[config.mk]
export PLATFORM = ihp-sg13g2
export DESIGN_NAME = fetch_ctrl
export DESIGN_NICKNAME = d
export VERILOG_FILES = /design/src/rtl/fetch_ctrl.sv
export SDC_FILE = /design/constraint.sdc
export NUM_CORES = 1
export LEC_CHECK = 0
export BUFFER_PORTS_ARGS = -buffer_cell sg13g2_buf_2
export CAP_MARGIN = 20
export CORE_MARGIN = 22
export CORE_UTILIZATION = 44
export CTS_CLUSTER_SIZE = 8
export DETAILED_ROUTE_END_ITERATION = 6
export PLACE_DENSITY = 0.72
export SETUP_SLACK_MARGIN = 0.4
export SLEW_MARGIN = 30
export SYNTH_ARGS = -nofsm -noshare
export SYNTH_HDL_FRONTEND = slang
export SYNTH_SLANG_ARGS = --single-unit
[constraint.sdc]
create_clock -name clk -period 2.6 [get_ports clk]
set_clock_uncertainty 0.05 [all_clocks]
set_input_delay 0.13 -clock clk [delete_from_list [all_inputs] [get_ports clk]]
set_output_delay 0.13 -clock clk [all_outputs]
set_load 0.02 [all_outputs]
[src/rtl/fetch_ctrl.sv]
// rtl/fetch_ctrl.sv - SPU instruction-pair fetch sequencer driving an enable-less IF/ID register
module fetch_ctrl #(
    parameter int                    PCbitsize = 11,
    parameter logic [PCbitsize-1:0]  RESET_PC  = '0,
    parameter logic [31:0]           NOP       = 32'h4020_0000
) (
    input  logic                 clk,
    input  logic                 reset,
    input  logic                 stall,
    input  logic                 branch_taken,
    input  logic [PCbitsize-1:0] branch_target,
    input  logic                 stop,
    input  logic                 run,
    output logic                 imem_req,
    output logic [PCbitsize-1:0] imem_addr,
    input  logic                 imem_ack,
    input  logic [31:0]          imem_data1,
    input  logic [31:0]          imem_data2,
    output logic [PCbitsize-1:0] PC_adderOut,
    output logic [31:0]          instruction1,
    output logic [31:0]          instruction2,
    output logic                 fetch_valid,
    output logic                 halted
);

    localparam logic [PCbitsize-1:0] ALIGN_MASK = ~PCbitsize'(7);
    localparam logic [PCbitsize-1:0] PC_INIT    = RESET_PC & ALIGN_MASK;
    localparam logic [PCbitsize-1:0] STEP       = PCbitsize'(8);

    typedef enum logic [2:0] {
        IDLE  = 3'd0,
        FETCH = 3'd1,
        ISSUE = 3'd2,
        DRAIN = 3'd3,
        HALT  = 3'd4
    } state_t;

    state_t               state_q, state_d;
    logic [PCbitsize-1:0] pc_q, pc_d;
    logic [PCbitsize-1:0] drain_addr_q, drain_addr_d;
    logic                 stop_pending_q, stop_pending_d;
    logic [31:0]          buf1_q, buf2_q;
    logic                 load_buf;
    logic [PCbitsize-1:0] target;

    assign target = branch_target & ALIGN_MASK;

    always_ff @(posedge clk or negedge reset) begin
        if (!reset) begin
            state_q        <= IDLE;
            pc_q           <= PC_INIT;
            drain_addr_q   <= PC_INIT;
            stop_pending_q <= 1'b0;
            buf1_q         <= NOP;
            buf2_q         <= NOP;
        end else begin
            state_q        <= state_d;
            pc_q           <= pc_d;
            drain_addr_q   <= drain_addr_d;
            stop_pending_q <= stop_pending_d;
            if (load_buf) begin
                buf1_q <= imem_data1;
                buf2_q <= imem_data2;
            end
        end
    end

    // Redirect has priority: pc takes the target first, then stop/stall decide the state.
    always_comb begin
        state_d        = state_q;
        pc_d           = pc_q;
        drain_addr_d   = drain_addr_q;
        stop_pending_d = stop_pending_q;
        load_buf       = 1'b0;

        if (branch_taken)
            pc_d = target;
        if (stop && state_q != HALT)
            stop_pending_d = 1'b1;

        case (state_q)
            IDLE: state_d = stop ? HALT : FETCH;
            FETCH: begin
                if (imem_ack) begin
                    if (stop)
                        state_d = HALT;
                    else if (branch_taken)
                        state_d = FETCH;
                    else begin
                        load_buf = 1'b1;
                        state_d  = ISSUE;
                    end
                end else if (branch_taken || stop) begin
                    // The bus still expects the old address until the ack arrives.
                    drain_addr_d = pc_q;
                    state_d      = DRAIN;
                end
            end
            ISSUE: begin
                if (stop)
                    state_d = HALT;
                else if (branch_taken)
                    state_d = FETCH;
                else if (!stall) begin
                    pc_d    = pc_q + STEP;
                    state_d = FETCH;
                end
            end
            DRAIN: begin
                if (imem_ack)
                    state_d = (stop_pending_q || stop) ? HALT : FETCH;
            end
            HALT: begin
                if (run) begin
                    state_d        = FETCH;
                    stop_pending_d = 1'b0;
                end
            end
            default: state_d = IDLE;
        endcase
    end

    assign imem_req     = (state_q == FETCH) || (state_q == DRAIN);
    assign imem_addr    = (state_q == DRAIN) ? drain_addr_q : pc_q;
    assign PC_adderOut  = pc_q + STEP;
    assign fetch_valid  = (state_q == ISSUE);
    assign instruction1 = fetch_valid ? buf1_q : NOP;
    assign instruction2 = fetch_valid ? buf2_q : NOP;
    assign halted       = (state_q == HALT);

endmodule

==> impl_metrics.py, run 1 <==
metrics = {
    "setup_path": {
        "cp.required_ns": 2.42,
        "start_kind": "register",
        "timing.reg2reg.setup_slack_ns": 0.95,
        "r2r-end": "buf1_q[22]",
        "worst-setup-path-type": "reg -> out",
        "r2r_cells": 7,
        "worstReg2RegStart": "state_q[2]",
        "crit_fanout": 8,
        "endpoint_kind": "output pin",
        "worstSetupStartpoint": "state_q[0]",
        "cp.arrival_ns": 1.82,
    },
    "timing": {
        "setup_viol": 0,
        "slew_headroom_pct": 81.0,
        "fmax_mhz": 499,
        "fin_crit_sh_pct": 77.1,
        "finalCriticalPeriod_ns": 2.00,
        "hold_viol": 0,
        "hold_slack_ns": 0.0227,
        "drv_fanout": 1,
        "rsz0062_at_grt": "false",
        "tightest_slew_ns": 0.475,
        "fin_ws_ns": 0.595,
        "drv_slew": 0,
        "tns_ns": 0,
    },
    "floorplan": {
        "dieWidth_um": 177,
        "dieHeight_um": 177,
        "dieArea_um2": 31400,
        "coreArea_um2": 17600,
        "n_tap_cell": 0,
        "start_util_pct": 44.4,
        "rows": 35,
        "pin_count": 171,
    },
    "drt": {
        "drtIter0Drc": 146,
        "num_vias": 3598,
        "drc": 0,
        "firstDrtPassIters": 4,
        "via_per_inst": 5.55,
        "wirelength_um": 18500,
        "antenna_left": 0,
        "routedWlPerCell_um": 28.5,
    },
    "place": {
        "port_buffers": 167,
        "place.gp.congestion": 0.551,
        "dp_hpwl_um": 13800,
        "post-place-ws_ns": 0.953,
        "dpl_cell_area_um2": 9320,
    },
    "synth": {
        "ys.flop_type": "dfrbpq_1",
        "yosys_register_bits": 90,
        "netlist_instances": 367,
        "synth.most_common_cell": "dfrbpq_1",
        "synth_common_cells": "dfrbpq_1 (90), mux2_1 (82), and2_1 (60), nand2_1 (18), o21ai_1 (15)",
        "synth_area_um2": 7810,
        "yosysWarnings": 1,
        "yosysTopAreaCell": "dfrbpq_1",
        "synth_cell_type_count": 29,
        "avgSynthCellArea_um2": 21.3,
        "synth_nets": 449,
        "synth.area.top_cells": "dfrbpq_1 (56%), mux2_1 (19%), and2_1 (7.0%)",
        "synth_top_area_share_pct": 56.5,
        "synth.yosys.seq_area_share_pct": 56.5,
    },
    "cells_and_area": {
        "seq_area_um2": 4410,
        "nNetsFinal": 726,
        "n_fill_cell": 843,
        "multiInputGateArea_um2": 3060,
        "num_antenna_cells": 0,
        "drive_above_1_share_pct": 29.5,
        "final_design_area_no_fill_um2": 11000,
        "area_growth_pct": 40.7,
    },
    "clock_tree": {
        "clockRootBuffer": "buf_4",
        "path_clk_slew_ns": 0.04,
        "clock_sinks": 90,
        "worstSkewPairLatency_ns": 0.33,
        "clk_path_buf_depth": 2,
        "tritoncts": "built",
        "h-tree-depth": 4,
        "cts_buffers": 17,
    },
    "worst_hold_path": {
        "worstHoldEndpoint": "pc_q[9]",
        "hp-class": "in -> reg",
        "min_from": "branch_taken",
        "holdPathStages": 3,
    },
    "status": {
        "violations": "fanout limit",
        "status": "complete, but fails checks",
    },
    "global_routing": {
        "antenna_found_initial": 0,
        "grt-ovfl-total": 0,
        "grt_pass1_wl_um": 27900,
        "grt_pass1_vias": 3806,
        "track_usage_pct": 7.99,
        "grt_max_degree": 17,
    },
    "job": {
        "maxCapViolCount": 0,
    },
    "power_and_ir_drop": {
        "power_density_nw_per_um2": 432,
        "p_leak_nw": 511,
        "peakVddDrop_mv": 3.67,
    },
}
state kept, by name, summed over array words and instances, names as in the netlist:
name and count:
drain_addr_q 11, buf2_q 32, buf1_q 32, pc_q 11
stop_pending_q 1, state_q 3
per-stage QoR:
stage	utilization (%)	power, mW	instances
3_3_place_gp	53.0	3.84	549
2_1_floorplan	-	3.52	367
4_1_cts	62.4	4.77	648
3_5_place_dp	53.0	3.87	549
6_report	62.4	4.75	648
5_1_grt	62.4	4.96	648
cells by family (layout without fill, tap and decap cells):
family | after synthesis | after routing | synth area share (%)
multiplexers | 82 | 82 | 19.1
flip-flops | 90 | 90 | 56.5
buffers and inverters | 31 | 312 | 4.32
AO/OA/AOI/OAI | 28 | 28 | 3.49
AND/OR/NAND/NOR | 124 | 124 | 14.4
XOR/XNOR | 12 | 12 | 2.23
layer usage:
metal	up-vias	GRT usage, %	routed length (um)
Metal5	-	0	0
Metal4	0	0	241
Metal3	44	10.7	7070
Metal2	1687	22.7	11200
Metal1	1867	-	-
worst max-delay path by stage:
stage / to / cells after the start
3_3_place_gp: instruction2[2] / 7
4_1_cts: instruction2[27] / 7
2_1_floorplan: buf2_q[10] / 7
5_1_grt: instruction1[26] / 7
6_report: instruction1[24] / 7
3_5_place_dp: buf1_q[17] / 7
final cells by class:
| cell class | instances | area share, % |
|---|---|---|
| clock buffers | 17 | 3.57 |
| clock inverters | 6 | 0.297 |
| inverters | 6 | 0.314 |
| multi-input cells | 246 | 27.8 |
| flip-flops and latches | 90 | 40.1 |
| repair buffers | 283 | 27.8 |
power breakdown:
group	switching [mW]	total [mW]	internal, mW
Sequential	0.205	2.85	2.65
Clock	0.342	0.812	0.470
Combinational	0.471	1.09	0.616
Total	1.02	4.75	3.73
cells in the final DEF, fill, tap and decap left out:
cell type / synthesis / layout
inv_2: 1 / 1
nand3b_1: 1 / 1
nor3_1: 1 / 1
a21oi_1: 7 / 7
a21o_1: 2 / 2
buf_4: 6 / 2
xnor2_1: 10 / 10
nand3_1: 6 / 6
inv_1: 5 / 11
buf_8: 4 / 16
nand2b_1: 4 / 4
nor2b_1: 8 / 8
or4_1: 3 / 3
nor2b_2: 1 / 1
o21ai_1: 15 / 15
nand4_1: 1 / 1
buf_2: 7 / 169
nor4_1: 5 / 5
nand2b_2: 2 / 2
and2_1: 60 / 60
dfrbpq_1: 90 / 90
nand2_1: 18 / 18
a221oi_1: 1 / 1
nor2_1: 7 / 7
mux2_1: 82 / 82
buf_1: 8 / 37
or2_1: 7 / 7
xor2_1: 2 / 2
a22oi_1: 3 / 3
dlygate4sd3_1: 0 / 76
timing repair:
item                                   CTS  global route
setup endpoints to repair                0             0
setup buffers                            0             0
endpoints found under the hold margin   77             0
hold buffers                            76             0
gates resized for setup                  0             0
worst max-delay path, cell delays in order, from the launching register on:
cell and delay, ns:
dfrbpq_1 0.22, nand2b_2 0.19, nor2_1 0.30, buf_1 0.22
buf_1 0.18, buf_1 0.16, and2_1 0.12, buf_2 0.10
No activity file was read; power rests on OpenSTA's default activity.
==> run 2, diff against run 1 <==
- ABC_AREA: not set -> 1
- PLACE_DENSITY: 0.72 -> 0.76
- clock period: 2.6 -> 1.6 ns (I/O delays scaled with it)
==> run 2 against run 1 <==
- the run still ends with fanout limit unresolved
- total power up 110%
- count of clock-buffer cells in the layout unchanged
- via count up 23%
- non-clock buffer count up 92
- combinational power rose to 3.3 times the previous value
- critical path type unchanged
- synthesized cell count up 8.7%
- worst hold slack better by 0.020 ns
- sequential power up 66%
- routed wire length up 36%
- setup slack worse by 0.40 ns
- largest power group unchanged
- global-route usage up 1.6 points
==> impl_metrics.py, run 2 <==
metrics = {
    "worst_hold_path": {
        "hp-class": "in -> reg",
        "min_from": "branch_taken",
    },
    "timing": {
        "fmax_mhz": 710,
        "drv_fanout": 1,
        "setup_viol": 0,
        "tns_ns": 0,
        "finalCriticalPeriod_ns": 1.41,
        "slew_headroom_pct": 90.8,
        "fin_crit_sh_pct": 88.0,
        "drv_slew": 0,
        "hold_viol": 0,
        "rsz0062_at_grt": "true",
        "tightest_slew_ns": 0.230,
    },
    "cells_and_area": {
        "area_growth_pct": 78.7,
        "final_cell_mix": "buf_2 (128), buf_8 (91), dfrbpq_1 (85), dlygate4sd3_1 (80), buf_1 (78)",
        "mostFrequentLayoutCell": "buf_2",
        "reg_top3": "buf1_q (32), buf2_q (32)",
        "nNetsFinal": 851,
        "num_antenna_cells": 0,
        "final_util_pct": 80.6,
        "n_fill_cell": 541,
        "drive_above_1_share_pct": 44.0,
    },
    "setup_path": {
        "cp_slowest_cell": "dfrbpq_2",
        "crit_family": "simple AND/OR/NAND/NOR gates",
        "crit_fanout": 4,
        "r2r_cells": 11,
        "worst-setup-path-type": "reg -> out",
        "critical_path_cell_count": 6,
        "endpoint_kind": "output pin",
        "worstReg2RegStart": "pc_q[5]",
        "start_kind": "register",
        "critPathMaxStageDelay_ns": 0.19,
        "cpMostUsedCell": "nand3_1",
        "critPathCapture": "PC_adderOut[9]",
        "path_cells": "nand3_1 -> nor3_2 -> nand3_1 -> buf_1 -> and2_1 -> buf_8",
        "worstSetupStartpoint": "pc_q[5]",
        "cp_num_buf_inv": 2,
        "cp.required_ns": 1.47,
        "r2r-end": "pc_q[9]",
        "timing.reg2reg.setup_slack_ns": 0.23,
        "cp.arrival_ns": 1.28,
    },
    "status": {
        "violations": "fanout limit",
        "status": "complete, but fails checks",
    },
    "drt": {
        "antenna_left": 0,
        "drc": 0,
        "via_per_inst": 5.70,
        "routedWlPerCell_um": 32.4,
        "wirelength_um": 25100,
        "num_vias": 4408,
        "firstDrtPassIters": 4,
        "drtIter0Drc": 326,
    },
    "place": {
        "dp_hpwl_um": 14200,
        "place.gp.congestion": 0.604,
        "port_buffers": 167,
    },
    "power_and_ir_drop": {
        "peakVddDrop_mv": 10.2,
        "power.total_mw": 9.74,
        "p_leak_nw": 387,
        "power_density_nw_per_um2": 718,
    },
    "global_routing": {
        "track_usage_pct": 9.54,
        "antenna_found_initial": 0,
        "grt_pass1_wl_um": 32600,
        "grt_max_degree": 17,
        "grt-ovfl-total": 0,
        "grt_pass1_vias": 4306,
    },
    "synth": {
        "synth.most_common_cell": "dfrbpq_1",
        "ys.flop_type": "dfrbpq_1",
        "avgSynthCellArea_um2": 19.0,
        "netlist_instances": 399,
        "yosysTopAreaCell": "dfrbpq_1",
        "synth_common_cells": "dfrbpq_1 (90), nor2b_1 (61), mux2_1 (60), nand2_1 (47), o21ai_1 (25)",
        "yosysWarnings": 1,
        "synth_area_um2": 7590,
        "synth_nets": 481,
        "synth_top_area_share_pct": 58.1,
        "yosys_register_bits": 90,
        "synth.yosys.seq_area_share_pct": 58.1,
        "synth.area.top_cells": "dfrbpq_1 (58%), mux2_1 (14%), nor2b_1 (7.3%)",
        "synth_cell_type_count": 24,
    },
    "job": {
        "maxCapViolCount": 0,
    },
    "clock_tree": {
        "tritoncts": "built",
        "h-tree-depth": 4,
        "clock_sinks": 90,
        "worstSkewPairLatency_ns": 0.34,
        "clockRootBuffer": "buf_4",
        "cts_buffers": 17,
        "path_clk_slew_ns": 0.03,
        "clk_path_buf_depth": 2,
    },
    "floorplan": {
        "start_util_pct": 45.1,
        "coreArea_um2": 16800,
        "dieHeight_um": 175,
        "pin_count": 171,
        "n_tap_cell": 0,
        "dieWidth_um": 175,
        "dieArea_um2": 30800,
        "rows": 34,
    },
}
## run 2: changes by cell type after synthesis, sizes merged, moves of 10 or more
cell and delta:
and2 -58, nor2b +52, nand2 +31, mux2 -22, inv +17, nor2 +17, o21ai +10
## run 2: per-layer routing
metal   wire length (um)  vias up  GRT usage [%]
Metal3              9760      203           14.1
Metal4              1340        0          0.310
Metal1                 -     2129              -
Metal2             14000     2076           25.1
Metal5                 0        -              0
## run 2: cells by family after synthesis
logic type             share of synthesized area [%]
buffers and inverters                           4.40
XOR/XNOR                                       0.765
flip-flops                                      58.1
multiplexers                                    14.3
AO/OA/AOI/OAI                                   5.66
AND/OR/NAND/NOR                                 16.8
## run 2: how the worst min path moves through the flow
| stage | endpoint | slack [ns] | depth (start not counted) |
|---|---|---|---|
| floorplan | buf1_q[21] | 0.11 | 1 |
| global placement | buf1_q[30] | 0.17 | 2 |
| detailed placement | buf1_q[21] | 0.18 | 2 |
| CTS | pc_q[2] | 0.03 | 3 |
| global route | pc_q[1] | 0.03 | 3 |
| finish | pc_q[1] | 0.04 | 3 |
## run 2: cell type report
| class | instances | area (um^2) | share of cell area (%) |
|---|---|---|---|
| inverter | 23 | 152 | 1.12 |
| clock buffer | 17 | 392 | 2.89 |
| sequential | 90 | 4420 | 32.6 |
| timing repair buffer | 375 | 5380 | 39.6 |
| clock inverter | 6 | 32.7 | 0.241 |
| multi-input combinational | 262 | 3200 | 23.6 |
## run 2: tightest hold or removal path: cells and delay by family
kind | cells | cell delay [ns]
buffers and inverters | 2 | 0.25
and+or+nand+nor | 1 | 0.06
## run 2: power breakdown
group / switching, mW / total [mW] / internal [mW]
clock: 0.607 / 1.37 / 0.766
sequential: 0.417 / 4.74 / 4.32
combinational: 1.32 / 3.63 / 2.31
total: 2.35 / 9.74 / 7.39
## run 2: metrics by stage
stage / hold WS, ns / instance area [um^2] / worst slack (ns) / instances
global placement: 0.172 / 9260 / 0.293 / 589
finish: 0.0428 / 13600 / 0.192 / 773
global route: 0.0328 / 13600 / 0.118 / 773
CTS: 0.0295 / 12100 / 0.282 / 737
floorplan: 0.111 / 7590 / 0.443 / 399
detailed placement: 0.177 / 9260 / 0.248 / 589
## run 2: what timing repair did
item,4_1_cts,5_1_grt
setup buffers,45,36
hold buffers,80,0
gates resized for setup,111,149
endpoints found under the hold margin,79,0
pin swaps,8,11
endpoints found under the setup margin,148,146
